$ cat config.mk
export PLATFORM = asap7
export DESIGN_NAME = fetch_unit_flat
export DESIGN_NICKNAME = d
export VERILOG_FILES = /design/src/rtl/fetch_unit_pkg.sv /design/src/rtl/fetch_unit_if.sv /design/src/rtl/fetch_pc_gen.sv /design/src/rtl/fetch_unit.sv /design/src/flat_wrapper.sv
export SDC_FILE = /design/constraint.sdc
export NUM_CORES = 1
export LEC_CHECK = 0
export ABC_CLOCK_PERIOD_IN_PS = 470
export CAP_MARGIN = 20
export CORE_UTILIZATION = 60
export CORNER = BC
export CTS_CLUSTER_DIAMETER = 10
export DETAILED_ROUTE_END_ITERATION = 16
export DONT_BUFFER_PORTS = 1
export GPL_ROUTABILITY_DRIVEN = 0
export PLACE_DENSITY = 0.88
export SYNTH_ARGS = -nofsm -noshare
export SYNTH_HDL_FRONTEND = slang
export SYNTH_SLANG_ARGS = --single-unit
$ cat constraint.sdc
# times in ps, capacitances in fF
create_clock -name clk -period 470 [get_ports clk]
set_input_delay 70.5 -clock clk [delete_from_list [all_inputs] [get_ports clk]]
set_output_delay 70.5 -clock clk [all_outputs]
set_load 2 [all_outputs]
$ cat src/rtl/fetch_unit_pkg.sv
// Shared definitions for the instruction fetch unit: FSM state codes,
// the bubble word and the default reset PC.
package fetch_unit_pkg;

    // All-zero word; opcode 7'b0000000 decodes as a NOP downstream.
    localparam logic [31:0] BUBBLE_WORD      = 32'h0000_0000;
    localparam logic [31:0] DEFAULT_RESET_PC = 32'h0000_0000;

    // Fetch FSM state encoding.
    typedef logic [2:0] fetch_state_t;
    localparam fetch_state_t ST_IDLE = 3'd0;
    localparam fetch_state_t ST_REQ  = 3'd1;
    localparam fetch_state_t ST_WAIT = 3'd2;
    localparam fetch_state_t ST_HOLD = 3'd3;
    localparam fetch_state_t ST_DROP = 3'd4;

    // Force an address onto a word boundary.
    function automatic logic [31:0] word_align(input logic [31:0] addr);
        return {addr[31:2], 2'b00};
    endfunction

endpackage

$ cat src/rtl/fetch_unit_if.sv
// Instruction memory request/grant/response bus between the fetch unit
// (master) and instruction memory (slave).
interface fetch_unit_if;

    logic        imem_req;
    logic [31:0] imem_addr;
    logic        imem_gnt;
    logic        imem_rvalid;
    logic [31:0] imem_rdata;

    modport master (
        output imem_req,
        output imem_addr,
        input  imem_gnt,
        input  imem_rvalid,
        input  imem_rdata
    );

    modport slave (
        input  imem_req,
        input  imem_addr,
        output imem_gnt,
        output imem_rvalid,
        output imem_rdata
    );

endinterface

$ cat src/rtl/fetch_pc_gen.sv
// Program counter register and its next-value selection:
// reset value, redirect target, sequential +4, or hold.
module fetch_pc_gen
    import fetch_unit_pkg::*;
#(
    parameter logic [31:0] RESET_PC = DEFAULT_RESET_PC
) (
    input  logic        clk,
    input  logic        rst_n,
    input  logic        redirect,
    input  logic [31:0] target,
    input  logic        advance,
    output logic [31:0] pc,
    output logic        misaligned
);

    logic [31:0] pc_next;

    // Redirect wins over sequential advance; otherwise the PC holds.
    always_comb begin
        pc_next = pc;
        if (redirect) begin
            pc_next = word_align(target);
        end else if (advance) begin
            pc_next = pc + 32'd4;
        end
    end

    // Flag a redirect whose target is not word-aligned.
    always_comb begin
        misaligned = redirect && (target[1:0] != 2'b00);
    end

    // PC register.
    always_ff @(posedge clk or negedge rst_n) begin
        if (!rst_n) begin
            pc <= word_align(RESET_PC);
        end else begin
            pc <= pc_next;
        end
    end

endmodule

$ cat src/rtl/fetch_unit.sv
// Instruction fetch unit: issues one word-aligned request at a time,
// buffers a response while decode stalls, discards responses made stale
// by a redirect, and drives the IF/ID pipeline register.
module fetch_unit
    import fetch_unit_pkg::*;
#(
    parameter logic [31:0] RESET_PC = DEFAULT_RESET_PC,
    parameter logic [31:0] BUBBLE   = BUBBLE_WORD
) (
    input  logic                clk,
    input  logic                rst_n,
    input  logic                stall_D,
    input  logic                redirect_E,
    input  logic [31:0]         target_E,
    fetch_unit_if.master        imem,
    output logic [31:0]         instruction_D,
    output logic [31:0]         pc_D,
    output logic [31:0]         pc_plus4_D,
    output logic                valid_D,
    output logic                misalign_F
);

    fetch_state_t state;
    fetch_state_t state_next;
    logic [31:0]  pc;
    logic [31:0]  stale_addr;
    logic         drop_pending;
    logic [31:0]  hold_buf;
    logic         misaligned;
    logic         gnt_fire;
    logic         resp;
    logic         deliver_mem;
    logic         deliver_hold;
    logic         advance;

    fetch_pc_gen #(
        .RESET_PC (RESET_PC)
    ) u_pc_gen (
        .clk        (clk),
        .rst_n      (rst_n),
        .redirect   (redirect_E),
        .target     (target_E),
        .advance    (advance),
        .pc         (pc),
        .misaligned (misaligned)
    );

    // Handshake qualifiers; rvalid only counts while a response is awaited.
    always_comb begin
        gnt_fire     = (state == ST_REQ) && imem.imem_gnt;
        resp         = (state == ST_WAIT) && imem.imem_rvalid;
        deliver_mem  = resp && !stall_D && !redirect_E;
        deliver_hold = (state == ST_HOLD) && !stall_D && !redirect_E;
        advance      = deliver_mem || deliver_hold;
    end

    // Request outputs; a redirect during an ungranted request keeps the old
    // address on the bus until the grant so the request stays stable.
    always_comb begin
        imem.imem_req  = (state == ST_REQ);
        imem.imem_addr = ((state == ST_REQ) && drop_pending) ? stale_addr : pc;
        pc_plus4_D     = pc_D + 32'd4;
    end

    // Next-state logic. A redirect in WAIT normally leaves a response in
    // flight (DROP), but if that response arrives in the same cycle it is
    // already consumed, so the FSM goes straight back to REQ.
    always_comb begin
        state_next = state;
        case (state)
            ST_IDLE: state_next = ST_REQ;
            ST_REQ: begin
                if (gnt_fire) begin
                    state_next = (redirect_E || drop_pending) ? ST_DROP : ST_WAIT;
                end
            end
            ST_WAIT: begin
                if (redirect_E) begin
                    state_next = imem.imem_rvalid ? ST_REQ : ST_DROP;
                end else if (imem.imem_rvalid) begin
                    state_next = stall_D ? ST_HOLD : ST_REQ;
                end
            end
            ST_HOLD: begin
                if (redirect_E || !stall_D) begin
                    state_next = ST_REQ;
                end
            end
            ST_DROP: begin
                if (imem.imem_rvalid) begin
                    state_next = ST_REQ;
                end
            end
            default: state_next = ST_IDLE;
        endcase
    end

    // FSM state register.
    always_ff @(posedge clk or negedge rst_n) begin
        if (!rst_n) begin
            state <= ST_IDLE;
        end else begin
            state <= state_next;
        end
    end

    // Track a redirect that hit an ungranted request and freeze its address.
    always_ff @(posedge clk or negedge rst_n) begin
        if (!rst_n) begin
            drop_pending <= 1'b0;
            stale_addr   <= word_align(RESET_PC);
        end else if (state == ST_REQ) begin
            if (gnt_fire) begin
                drop_pending <= 1'b0;
            end else if (redirect_E) begin
                drop_pending <= 1'b1;
                if (!drop_pending) begin
                    stale_addr <= pc;
                end
            end
        end else begin
            drop_pending <= 1'b0;
        end
    end

    // One-entry hold buffer for a word that arrives while decode is stalled.
    always_ff @(posedge clk or negedge rst_n) begin
        if (!rst_n) begin
            hold_buf <= BUBBLE;
        end else if (redirect_E) begin
            hold_buf <= BUBBLE;
        end else if (resp && stall_D) begin
            hold_buf <= imem.imem_rdata;
        end
    end

    // IF/ID register: redirect flushes, stall holds, otherwise load a ready
    // word or a bubble.
    always_ff @(posedge clk or negedge rst_n) begin
        if (!rst_n) begin
            instruction_D <= BUBBLE;
            pc_D          <= 32'h0000_0000;
            valid_D       <= 1'b0;
        end else if (redirect_E) begin
            instruction_D <= BUBBLE;
            valid_D       <= 1'b0;
        end else if (deliver_mem) begin
            instruction_D <= imem.imem_rdata;
            pc_D          <= pc;
            valid_D       <= 1'b1;
        end else if (deliver_hold) begin
            instruction_D <= hold_buf;
            pc_D          <= pc;
            valid_D       <= 1'b1;
        end else if (!stall_D) begin
            instruction_D <= BUBBLE;
            valid_D       <= 1'b0;
        end
    end

    // Misaligned-redirect pulse, high for the cycle after the redirect.
    always_ff @(posedge clk or negedge rst_n) begin
        if (!rst_n) begin
            misalign_F <= 1'b0;
        end else begin
            misalign_F <= misaligned;
        end
    end

endmodule

$ cat src/flat_wrapper.sv
// flat-port wrapper written by rule: the top's interface ports become plain ports
module fetch_unit_flat import fetch_unit_pkg::*;
#(
    parameter logic [31:0] RESET_PC = DEFAULT_RESET_PC,
    parameter logic [31:0] BUBBLE   = BUBBLE_WORD
)
  (clk, rst_n, stall_D, redirect_E, target_E, instruction_D, pc_D, pc_plus4_D, valid_D, misalign_F, imem_imem_req, imem_imem_addr, imem_imem_gnt, imem_imem_rvalid, imem_imem_rdata);
  fetch_unit_if imem_i ();
  input  logic clk;
  input  logic rst_n;
  input  logic stall_D;
  input  logic redirect_E;
  input  logic [31:0] target_E;
  output logic [31:0] instruction_D;
  output logic [31:0] pc_D;
  output logic [31:0] pc_plus4_D;
  output logic valid_D;
  output logic misalign_F;
  output wire logic [$bits(imem_i.imem_req)-1:0] imem_imem_req;
  output wire logic [$bits(imem_i.imem_addr)-1:0] imem_imem_addr;
  input wire logic [$bits(imem_i.imem_gnt)-1:0] imem_imem_gnt;
  input wire logic [$bits(imem_i.imem_rvalid)-1:0] imem_imem_rvalid;
  input wire logic [$bits(imem_i.imem_rdata)-1:0] imem_imem_rdata;
  assign imem_imem_req = imem_i.imem_req;
  assign imem_imem_addr = imem_i.imem_addr;
  assign imem_i.imem_gnt = imem_imem_gnt;
  assign imem_i.imem_rvalid = imem_imem_rvalid;
  assign imem_i.imem_rdata = imem_imem_rdata;
  fetch_unit #(.RESET_PC(RESET_PC), .BUBBLE(BUBBLE)) u_core (.clk(clk), .rst_n(rst_n), .stall_D(stall_D), .redirect_E(redirect_E), .target_E(target_E), .imem(imem_i), .instruction_D(instruction_D), .pc_D(pc_D), .pc_plus4_D(pc_plus4_D), .valid_D(valid_D), .misalign_F(misalign_F));
endmodule
==> summary.md, run 1 <==
| Metric | Value |
|---|---|
| Non-Filler Instances | 1137 |
| Slowest-stage cell, CP | DFFASRHQNx1 |
| M4 routed WL | 511 um |
| Total GRT Usage | 12.5% |
| CP Class | register to primary output |
| Die area | 276 um^2 |
| Final ANT Viol Nets | 0 |
| ANT cells | 0 |
| Slew HR | 34.3% |
| Fin. Hold Viols | 0 |
| Row count | 53 |
| Cts bufs inserted | 17 |
| Filler instances | 1054 |
| Post-cts sizing count | 0 |
| WHS | 5.20 ps |
| CP delay by family, top | simple AND/OR/NAND/NOR gates |
| Async set-reset flop share out of synthesis | 100% |
| Worst path depth | 5 |
| Area growth, synth to finish | 8.39% |
| Clk_skew | 5.05 ps |
| Share of the synthesized area in the top cell type | 47.3% |
| Footprint of the multi-input gates | 55.8 um^2 |
| Max-cap violations | 0 |
| Nets | 1088 |
| Avg Inst Size Synth | 0.142 um^2 |
| F_max | 2470 MHz |
| Most used cell, CP | OR5x1 |
| Dpl cells | 1101 |
| Setup violators final | 0 |
| Share of cells above drive strength 1 | 16.2% |
| CP Launch Type | register |
| Most frequent cells in the layout | DFFASRHQNx1 (160), TIEHIx1 (160), INVx1 (140) |
| Initial Utilization | 61.5% |
| Crit path max fanout | 6 |
| R2r setup slk | 175 ps |
| Clock sinks | 160 |
| CTS clk-pin slew, worst paths | 13 ps |
| Placeable Area | 209 um^2 |
| Die Y | 16.6 um |
| Crit-path max cell delay | 63 ps |
| Violation count after the first detailed-route iteration | 357 |
| Final wirelength | 2900 um |
| Setup WS post-layout | 65.4 ps |
| I/O pin cnt | 201 |
| Htree depth | 4 |
| Register area | 60.7 um^2 |
| Yosys warns | 1 |
| Design Area, Final | 139 um^2 |
| TritonCTS clock tree | done |
| Main synth FF type | DFFASRHQNx1 |
| Area leader, netlist | DFFASRHQNx1 |
| Critical Path Source | u_core.pc_D[2]$_DFFE_PN0P_ |
| Crit path buf inv count | 0 |
| Post-place setup slack | 132 ps |
| Worst-path cell chain | OR5x1 -> OR5x1 -> OR4x1 -> OR5x1 -> XNOR2x1 |
| Overflow after GRT | 0 |
| Setup TNS | 0 ps |
| Fin crit share | 86.1% |
| Die Width | 16.6 um |
| WP data arrival | 334 ps |
| CP required | 400 ps |
| Mapped Area | 128 um^2 |
| Vias in the first global route | 8044 |
| Via Count | 9272 |
| Port-buffer cells | 0 |
| Hold Path Class | input port to async pin |
| Min Tclk post-route | 405 ps |
| Core Util, Final | 66.6% |
| Yosys reg bits | 160 |
| Reg2reg start | u_core.state[1]$_DFFE_PN0P_ |
| Clock latency at the later pin of the worst-skew pair | 64 ps |
| Final slew viol count | 0 |
| Cell Pwr Density | 12900 nW/um^2 |
| Length of routed wiring on M2 | 892 um |
| WL per Instance | 2.55 um |
| Worst R2R End | u_core.u_pc_gen.pc[22]$_DFFE_PN0P_ |
| Total Power | 1.80 mW |
| Setup crit end | pc_plus4_D[31] |
| Fraction of the yosys area taken by sequential cells | 47.3% |
| VDD IR-drop max | 4.14 mV |
| Cell variety after synth | 33 |
| Status | finished clean |
| RSZ-0062 raised after global routing | no |
| Leakage power | 61.6 nW |
| Placed cell areas | 134 um^2 |
| CTS max path bufs | 2 |
| Clock Tree Root | BUFx4 |
| Wire length on M3 | 1290 um |
| Largest net degree at the start of global routing | 85 |
| Post-Syn Instances | 901 |
| DRC Markers | 0 |
| Setup Fix Bufs, Post-CTS | 0 |
| Global-route wire length before repair | 4430 um |
| Final HPWL DP | 2000 um |
| TritonRoute pass-1 iters | 4 |
| Via-per-instance ratio | 8.15 |
| Synth area leaders | DFFASRHQNx1 (47%), OA21x2 (5.2%), AO221x1 (5.0%) |
| Slew @ Worst Pin | 210 ps |
| R2R cell count | 5 |
| Critical Path Sink Type | primary output |
==> synthesized netlist by cell type, types with 2 or more instances <==
library cell	count
DFFASRHQNx1	160
INVx1	140
BUFx2	74
AND3x1	68
OA21x2	65
NAND2x1	52
AOI21x1	45
AO221x1	44
AO21x1	38
AO22x1	33
OR4x1	29
AND2x2	26
OR3x1	22
NOR2x1	20
XNOR2x2	17
AO32x1	15
OR2x2	10
AND4x1	6
OAI21x1	6
OR5x1	6
NOR3x1	4
OA211x2	4
AND5x1	3
XNOR2x1	3
AOI211x1	2
BUFx3	2
==> area by class of cell <==
| type | instances | area share [%] |
|---|---|---|
| Multi-Input combinational cell | 523 | 40.2 |
| Clock buffer | 18 | 2.47 |
| Timing Repair Buffer | 10 | 0.807 |
| Clock inverter | 14 | 1.08 |
| Tie cell | 166 | 5.22 |
| Inverter | 140 | 4.40 |
| Sequential cell | 160 | 43.6 |
| Tap cell | 106 | 2.22 |
==> per-layer routing <==
metal | part of all wire, % | global-route usage (%)
M2 | 31 | 28.6
M3 | 45 | 22.3
M4 | 18 | 6.37
M5 | 6.9 | 5.18
M6 | 0 | 0
M7 | 0 | 0
==> worst register-to-register path, stage by stage (launching register included) <==
cell,delay [ps]
DFFASRHQNx1,71
NOR3x1,22
OA211x2,84
AND4x1,67
AO32x1,23
AO21x1,13
==> power breakdown <==
part	internal, mW	switching, mW
clock	0.223	0.220
combinational	0.281	0.349
sequential	0.584	0.143
==> logic make-up (layout without fill, tap and decap cells) <==
group / count (synthesis) / after routing / share of synthesized area, %
other cells: 2 / 166 / 0.0682
compound gates: 255 / 255 / 23.2
flops: 160 / 160 / 47.3
xor+xnor: 21 / 21 / 2.66
simple gates: 247 / 247 / 17.7
buf+inv: 216 / 182 / 9.12
==> state kept, by name, summed over array words and instances, names as in the netlist <==
signal,cells
u_core.u_pc_gen.pc,30
u_core.misalign_F,1
u_core.hold_buf,32
u_core.instruction_D,32
u_core.state,3
u_core.pc_D,30
u_core.stale_addr,30
u_core.valid_D,1
u_core.drop_pending,1
==> timing repair <==
item,4_1_cts,5_1_grt
endpoints found under the hold margin,75,0
setup endpoints to repair,0,0
hold buffers,3,0
==> worst min path at each step <==
| stage | depth (start not counted) | end | slack [ps] |
|---|---|---|---|
| finish | 0 | u_core.u_pc_gen.pc[21]$_DFFE_PN0P_ | 5 |
| global route | 1 | u_core.hold_buf[4]$_DFFE_PN0P_ | 2 |
| CTS | 0 | u_core.u_pc_gen.pc[21]$_DFFE_PN0P_ | 0.2 |
| detailed placement | 1 | u_core.pc_D[30]$_DFFE_PN0P_ | 43 |
| global placement | 1 | u_core.pc_D[30]$_DFFE_PN0P_ | 43 |
| floorplan | 1 | u_core.pc_D[26]$_DFFE_PN0P_ | 40 |
(Power assumes the default switching activity.)
==> run 2, diff against run 1 <==
- CORE_MARGIN: not set -> 2.5
==> summary.md, run 2 (synthesis results as in run 1) <==
| Metric | Value |
|---|---|
| Status | finished clean |
| Share of cells above drive strength 1 | 16.2% (unchanged) |
| Cell Pwr Density | 13000 nW/um^2 (+0.39%) |
| Clock latency at the later pin of the worst-skew pair | 63 ps (about the same) |
| Critical Path Sink Type | primary output |
| Vias in the first global route | 8018 (-0.32%) |
| TritonRoute pass-1 iters | 4 (unchanged) |
| Switch share | 39.4% (-0.12 points) |
| Violation count after the first detailed-route iteration | 370 (+3.6%) |
| Comb power frac | 35.5% (+0.5 points) |
| Int Pwr | 1.09 mW (+0.14%) |
| CP required | 400 ps (about the same) |
| Setup violators final | 0 (unchanged) |
| Port-buffer cells | 0 (unchanged) |
| WP data arrival | 340 ps (+6 ps) |
| Setup TNS | 0 ps (unchanged) |
| Final wirelength | 3210 um (+11%) |
| Min Tclk post-route | 411 ps (+6.40 ps) |
| Final slew viol count | 0 (unchanged) |
| Design Area, Final | 138 um^2 (-0.45%) |
| Seq pwr share | 40.5% (about the same) |
| RSZ-0062 raised after global routing | no |
| Final ANT Viol Nets | 0 (unchanged) |
| Clk_skew | 3.96 ps (-1.09 ps) |
| Placed cell areas | 133 um^2 (about the same) |
| Area growth, synth to finish | 7.90% |
| TritonCTS clock tree | done |
| R2R cell count | 5 (unchanged) |
| Most frequent cells in the layout | DFFASRHQNx1 (160), TIEHIx1 (160), INVx1 (140) |
| Htree depth | 4 (unchanged) |
| Die Width | 19.6 um (+18%) |
| Filler instances | 1091 (+3.5%) |
| Fin. Hold Viols | 0 (unchanged) |
| Via Count | 9263 (-0.097%) |
| R2r setup slk | 153 ps (-22 ps) |
| Max-cap violations | 0 (unchanged) |
| Initial Utilization | 61.5% (unchanged) |
| CTS clk-pin slew, worst paths | 13 ps (about the same) |
| Die area | 385 um^2 (+39%) |
| Post-cts sizing count | 0 (unchanged) |
| Clock power frac | 24.0% (-0.6 points) |
| CP Class | register to primary output |
| Die Y | 19.6 um (+18%) |
| Cts bufs inserted | 17 (unchanged) |
| Slew HR | 32.3% (-1.9 points) |
| Slew @ Worst Pin | 217 ps (+6.21 ps) |
| Total GRT Usage | 9.70% (-2.8 points) |
| Nets | 1088 (unchanged) |
| Fin crit share | 87.4% (+1.4 points) |
| Leakage power | 61.1 nW (-0.84%) |
| ANT cells | 0 (unchanged) |
| Crit path max fanout | 32 (+26) |
| Overflow after GRT | 0 (unchanged) |
| Placeable Area | 209 um^2 (unchanged) |
| Global-route wire length before repair | 4730 um (+6.9%) |
| CP Launch Type | register |
| Via-per-instance ratio | 8.15 (about the same) |
| I/O pin cnt | 201 (unchanged) |
| Final HPWL DP | 2320 um (+16%) |
| P_sw | 709 uW (-0.36%) |
| Largest net degree at the start of global routing | 74 (-13%) |
| VDD IR-drop max | 4.41 mV (+6.6%) |
| CTS max path bufs | 2 (unchanged) |
| Reg2reg start | u_core.state[1]$_DFFE_PN0P_ |
| Clock Tree Root | BUFx4 |
| Hold Path Class | input port to async pin |
| Largest regs | u_core.hold_buf (32), u_core.instruction_D (32) |
| Row count | 53 (unchanged) |
| WL per Instance | 2.82 um (+11%) |
| Clock sinks | 160 (unchanged) |
| F_max | 2430 MHz (-1.6%) |
| Worst R2R End | u_core.u_pc_gen.pc[24]$_DFFE_PN0P_ |
| DRC Markers | 0 (unchanged) |
run 2: worst max-delay path by stage:
stage | startpoint | end | slack, ps | depth (start not counted)
final | u_core.state[0]$_DFFE_PN0P_ | imem_imem_addr[30] | 59 | 6
after global routing | u_core.state[0]$_DFFE_PN0P_ | imem_imem_addr[30] | 52 | 6
after CTS | u_core.state[0]$_DFFE_PN0P_ | imem_imem_addr[30] | 64 | 6
after detailed placement | u_core.pc_D[2]$_DFFE_PN0P_ | pc_plus4_D[31] | 132 | 5
after global placement | u_core.pc_D[2]$_DFFE_PN0P_ | pc_plus4_D[31] | 134 | 5
after floorplan | u_core.pc_D[2]$_DFFE_PN0P_ | pc_plus4_D[31] | 156 | 5
run 2: critical path: stages, from the launching register on:
cell and delay, ps:
DFFASRHQNx1 57, INVx1 29, AND3x1 22, BUFx3 34, NAND2x1 39, BUFx3 35, OA21x2 35
run 2: per-layer routing:
metal / wire length, um / up-vias / track usage [%]
M1: - / 3165 / -
M2: 935 / 4984 / 20.7
M3: 1460 / 959 / 18.1
M4: 586 / 153 / 5.09
M5: 225 / 2 / 4.06
M6: 0 / 0 / 0
M7: 0 / - / 0
run 2: area by class of cell:
| cell class | count | area [um^2] | area share (%) |
|---|---|---|---|
| flip-flops and latches | 160 | 60.7 | 43.8 |
| multi-input cells | 523 | 55.8 | 40.3 |
| tie cells | 166 | 7.26 | 5.25 |
| inverters | 140 | 6.12 | 4.42 |
| clock buffers | 20 | 3.59 | 2.59 |
| well taps | 106 | 3.09 | 2.23 |
| clock inverters | 12 | 1.04 | 0.748 |
| repair buffers | 10 | 0.816 | 0.590 |
run 2: repair_timing:
action | in CTS | in global routing
hold endpoints to repair | 45 | 0
hold buffers | 4 | 0
setup buffers | 0 | 0
run 2: power groups by stage:
stage	Combinational (mW)	Sequential (mW)	Clock (mW)
after floorplan	0.607	0.696	0
after global placement	0.629	0.733	0
after detailed placement	0.636	0.736	0
after CTS	0.645	0.727	0.434
after global routing	0.671	0.737	0.450
final	0.638	0.729	0.432
run 2: through the flow:
step	power [mW]	std cells	util, %	setup slack (ps)	hold slack, ps
final	1.80	1137	66.3	59.0	3.54
after global routing	1.86	1137	66.3	51.7	2.38
after CTS	1.81	1137	66.3	63.9	0.408
after detailed placement	1.37	1101	64.0	132	44.3
after global placement	1.36	1101	64.0	134	42.8
after floorplan	1.30	1065	-	156	40.0
==> run 3, diff against run 2 <==
- ABC_CLOCK_PERIOD_IN_PS: 470 -> 340
- CORE_UTILIZATION: 60 -> 58
- PLACE_DENSITY: 0.88 -> 0.89
- clock period: 470 -> 340 ps (I/O delays scaled with it)
==> summary.md, run 3 (synthesis results as in run 1) <==
| Metric | Value |
|---|---|
| Status | finished, violations left |
| Failing checks | negative setup slack |
| Clock Tree Root | BUFx4 |
| CTS max path bufs | 2 (unchanged) |
| Crit path max fanout | 4 (-88%) |
| Clk_skew | 5.15 ps (+1.19 ps) |
| Die area | 395 um^2 (+2.6%) |
| Min Tclk post-route | 343 ps |
| Filler instances | 943 (-14%) |
| Port-buffer cells | 0 (unchanged) |
| F_max | 2920 MHz |
| CP Class | register to primary output |
| Violation count after the first detailed-route iteration | 312 (-16%) |
| VDD IR-drop max | 6.29 mV (+43%) |
| Slew @ Worst Pin | 254 ps (+37.8 ps) |
| Final HPWL DP | 2330 um (+0.42%) |
| Overflow after GRT | 0 (unchanged) |
| I/O pin cnt | 201 (unchanged) |
| Total Power | 2.62 mW (+46%) |
| Via Count | 9989 (+7.8%) |
| Non-Filler Instances | 1264 (+11%) |
| Clock latency at the later pin of the worst-skew pair | 64 ps (about the same) |
| Die Width | 19.9 um (+1.3%) |
| CTS clk-pin slew, worst paths | 16 ps (+3 ps) |
| Placeable Area | 216 um^2 (+3.4%) |
| WP data arrival | 292 ps (-48 ps) |
| Cts bufs inserted | 17 (unchanged) |
| Fin. Hold Viols | 0 (unchanged) |
| Nets | 1213 (+11%) |
| Leakage power | 69.4 nW (+14%) |
| ANT cells | 0 (unchanged) |
| WL per Instance | 2.67 um (-5.3%) |
| Hold Path Class | input port to register |
| DRC Markers | 0 (unchanged) |
| Htree depth | 4 (unchanged) |
| RSZ-0062 raised after global routing | yes |
| R2R cell count | 6 (+1) |
| Core Util, Final | 69.8% (+3.5 points) |
| Global-route wire length before repair | 4930 um (+4.2%) |
| Hold Path Stages | 2 |
| Row count | 54 (+1.9%) |
| WHS | 1.51 ps (-2.02 ps) |
| Critical Path Sink Type | primary output |
| Final ANT Viol Nets | 0 (unchanged) |
| Setup WS post-layout | -3.00 ps (-62.0 ps) |
| CP required | 289 ps (-111 ps) |
| Total GRT Usage | 9.89% (+0.20 points) |
| Via-per-instance ratio | 7.90 (-3.0%) |
| Die Y | 19.9 um (+1.3%) |
| Setup violators final | 1 (+1) |
| Initial Utilization | 59.5% (-2.0 points) |
| Largest regs | u_core.hold_buf (32), u_core.instruction_D (32) |
| Design Area, Final | 151 um^2 (+8.8%) |
| TritonCTS clock tree | done |
| Final wirelength | 3380 um (+5.3%) |
| Post-place setup slack | 40.4 ps (-91.2 ps) |
| Largest net degree at the start of global routing | 161 (+120%) |
| Clock sinks | 160 (unchanged) |
| Final slew viol count | 0 (unchanged) |
| Share of cells above drive strength 1 | 25.7% (+9.5 points) |
| CP Launch Type | register |
| Cell Pwr Density | 17400 nW/um^2 (+34%) |
| Most frequent cells in the layout | DFFASRHQNx1 (160), TIEHIx1 (160), INVx1 (140) |
| Vias in the first global route | 8767 (+9.3%) |
| TritonRoute pass-1 iters | 4 (unchanged) |
| Placed cell areas | 134 um^2 (+0.62%) |
| Slew HR | 20.5% (-12 points) |
| Fin crit share | 101% |
| Setup TNS | -3.00 ps (-3.00 ps) |
| Area growth, synth to finish | 17.4% |
| Dpl cells | 1111 (+0.91%) |
| Max-cap violations | 0 (unchanged) |
[run 3: cell count changes in the layout (fill, tap and decap cells not counted), moves of 2 or more]
cell / previous run / this run
OR4x1: 29 / 26
OR4x2: 0 / 3
CKINVDCx6p67: 0 / 4
BUFx2: 7 / 113
CKINVDCx5p33: 0 / 2
CKINVDCx8: 0 / 4
BUFx3: 6 / 20
INVx3: 5 / 0
[run 3: worst max-delay path: stages (launching register included)]
cell         delay [ps]
DFFASRHQNx1          44
OR5x1                43
OR5x1                43
OR4x2                41
OR5x1                34
XNOR2x1              21
[run 3: report_power, final]
part	internal, mW	switching, mW
logic	0.423	0.525
registers	0.807	0.192
clock network	0.322	0.348
[run 3: routing by layer]
| layer | GRT usage (%) | vias up | wire [um] |
|---|---|---|---|
| M1 | - | 3416 | - |
| M2 | 20.5 | 5257 | 923 |
| M3 | 20.1 | 1157 | 1650 |
| M4 | 4.83 | 159 | 639 |
| M5 | 2.97 | 0 | 161 |
| M6 | 0 | 0 | 0 |
| M7 | 0 | - | 0 |
[run 3: cell type report]
cell class,count,area [um^2],area share [%]
Tap cell,108,3.15,2.09
Timing Repair Buffer,135,10.3,6.85
Multi-Input combinational cell,523,55.9,37.1
Tie cell,166,7.26,4.82
Clock buffer,17,3.37,2.24
Inverter,140,6.12,4.07
Clock inverter,15,3.81,2.53
Sequential cell,160,60.7,40.3
[run 3: path summary, 6_finish.rpt]
check | start | end | slack [ps]
max in group asynchronous | rst_n | u_core.stale_addr[23]$_DFFE_PN0P_ | 253
max reg2reg | u_core.state[1]$_DFFE_PN0P_ | u_core.stale_addr[8]$_DFFE_PN0P_ | 45
min | imem_imem_rdata[26] | u_core.instruction_D[26]$_DFFE_PN0P_ | 2
min reg2reg | u_core.pc_D[30]$_DFFE_PN0P_ | u_core.pc_D[30]$_DFFE_PN0P_ | 42
max | u_core.pc_D[2]$_DFFE_PN0P_ | pc_plus4_D[31] | -3
min in group asynchronous | rst_n | u_core.instruction_D[18]$_DFFE_PN0P_ | 9
[run 3: repair_timing]
| action | in CTS | in global routing |
|---|---|---|
| endpoints found under the setup margin | 10 | 23 |
| cloned | 0 | 0 |
| hold buffers | 97 | 17 |
| setup buffers | 5 | 2 |
| hold endpoints to repair | 250 | 18 |
| pin swaps | 6 | 4 |
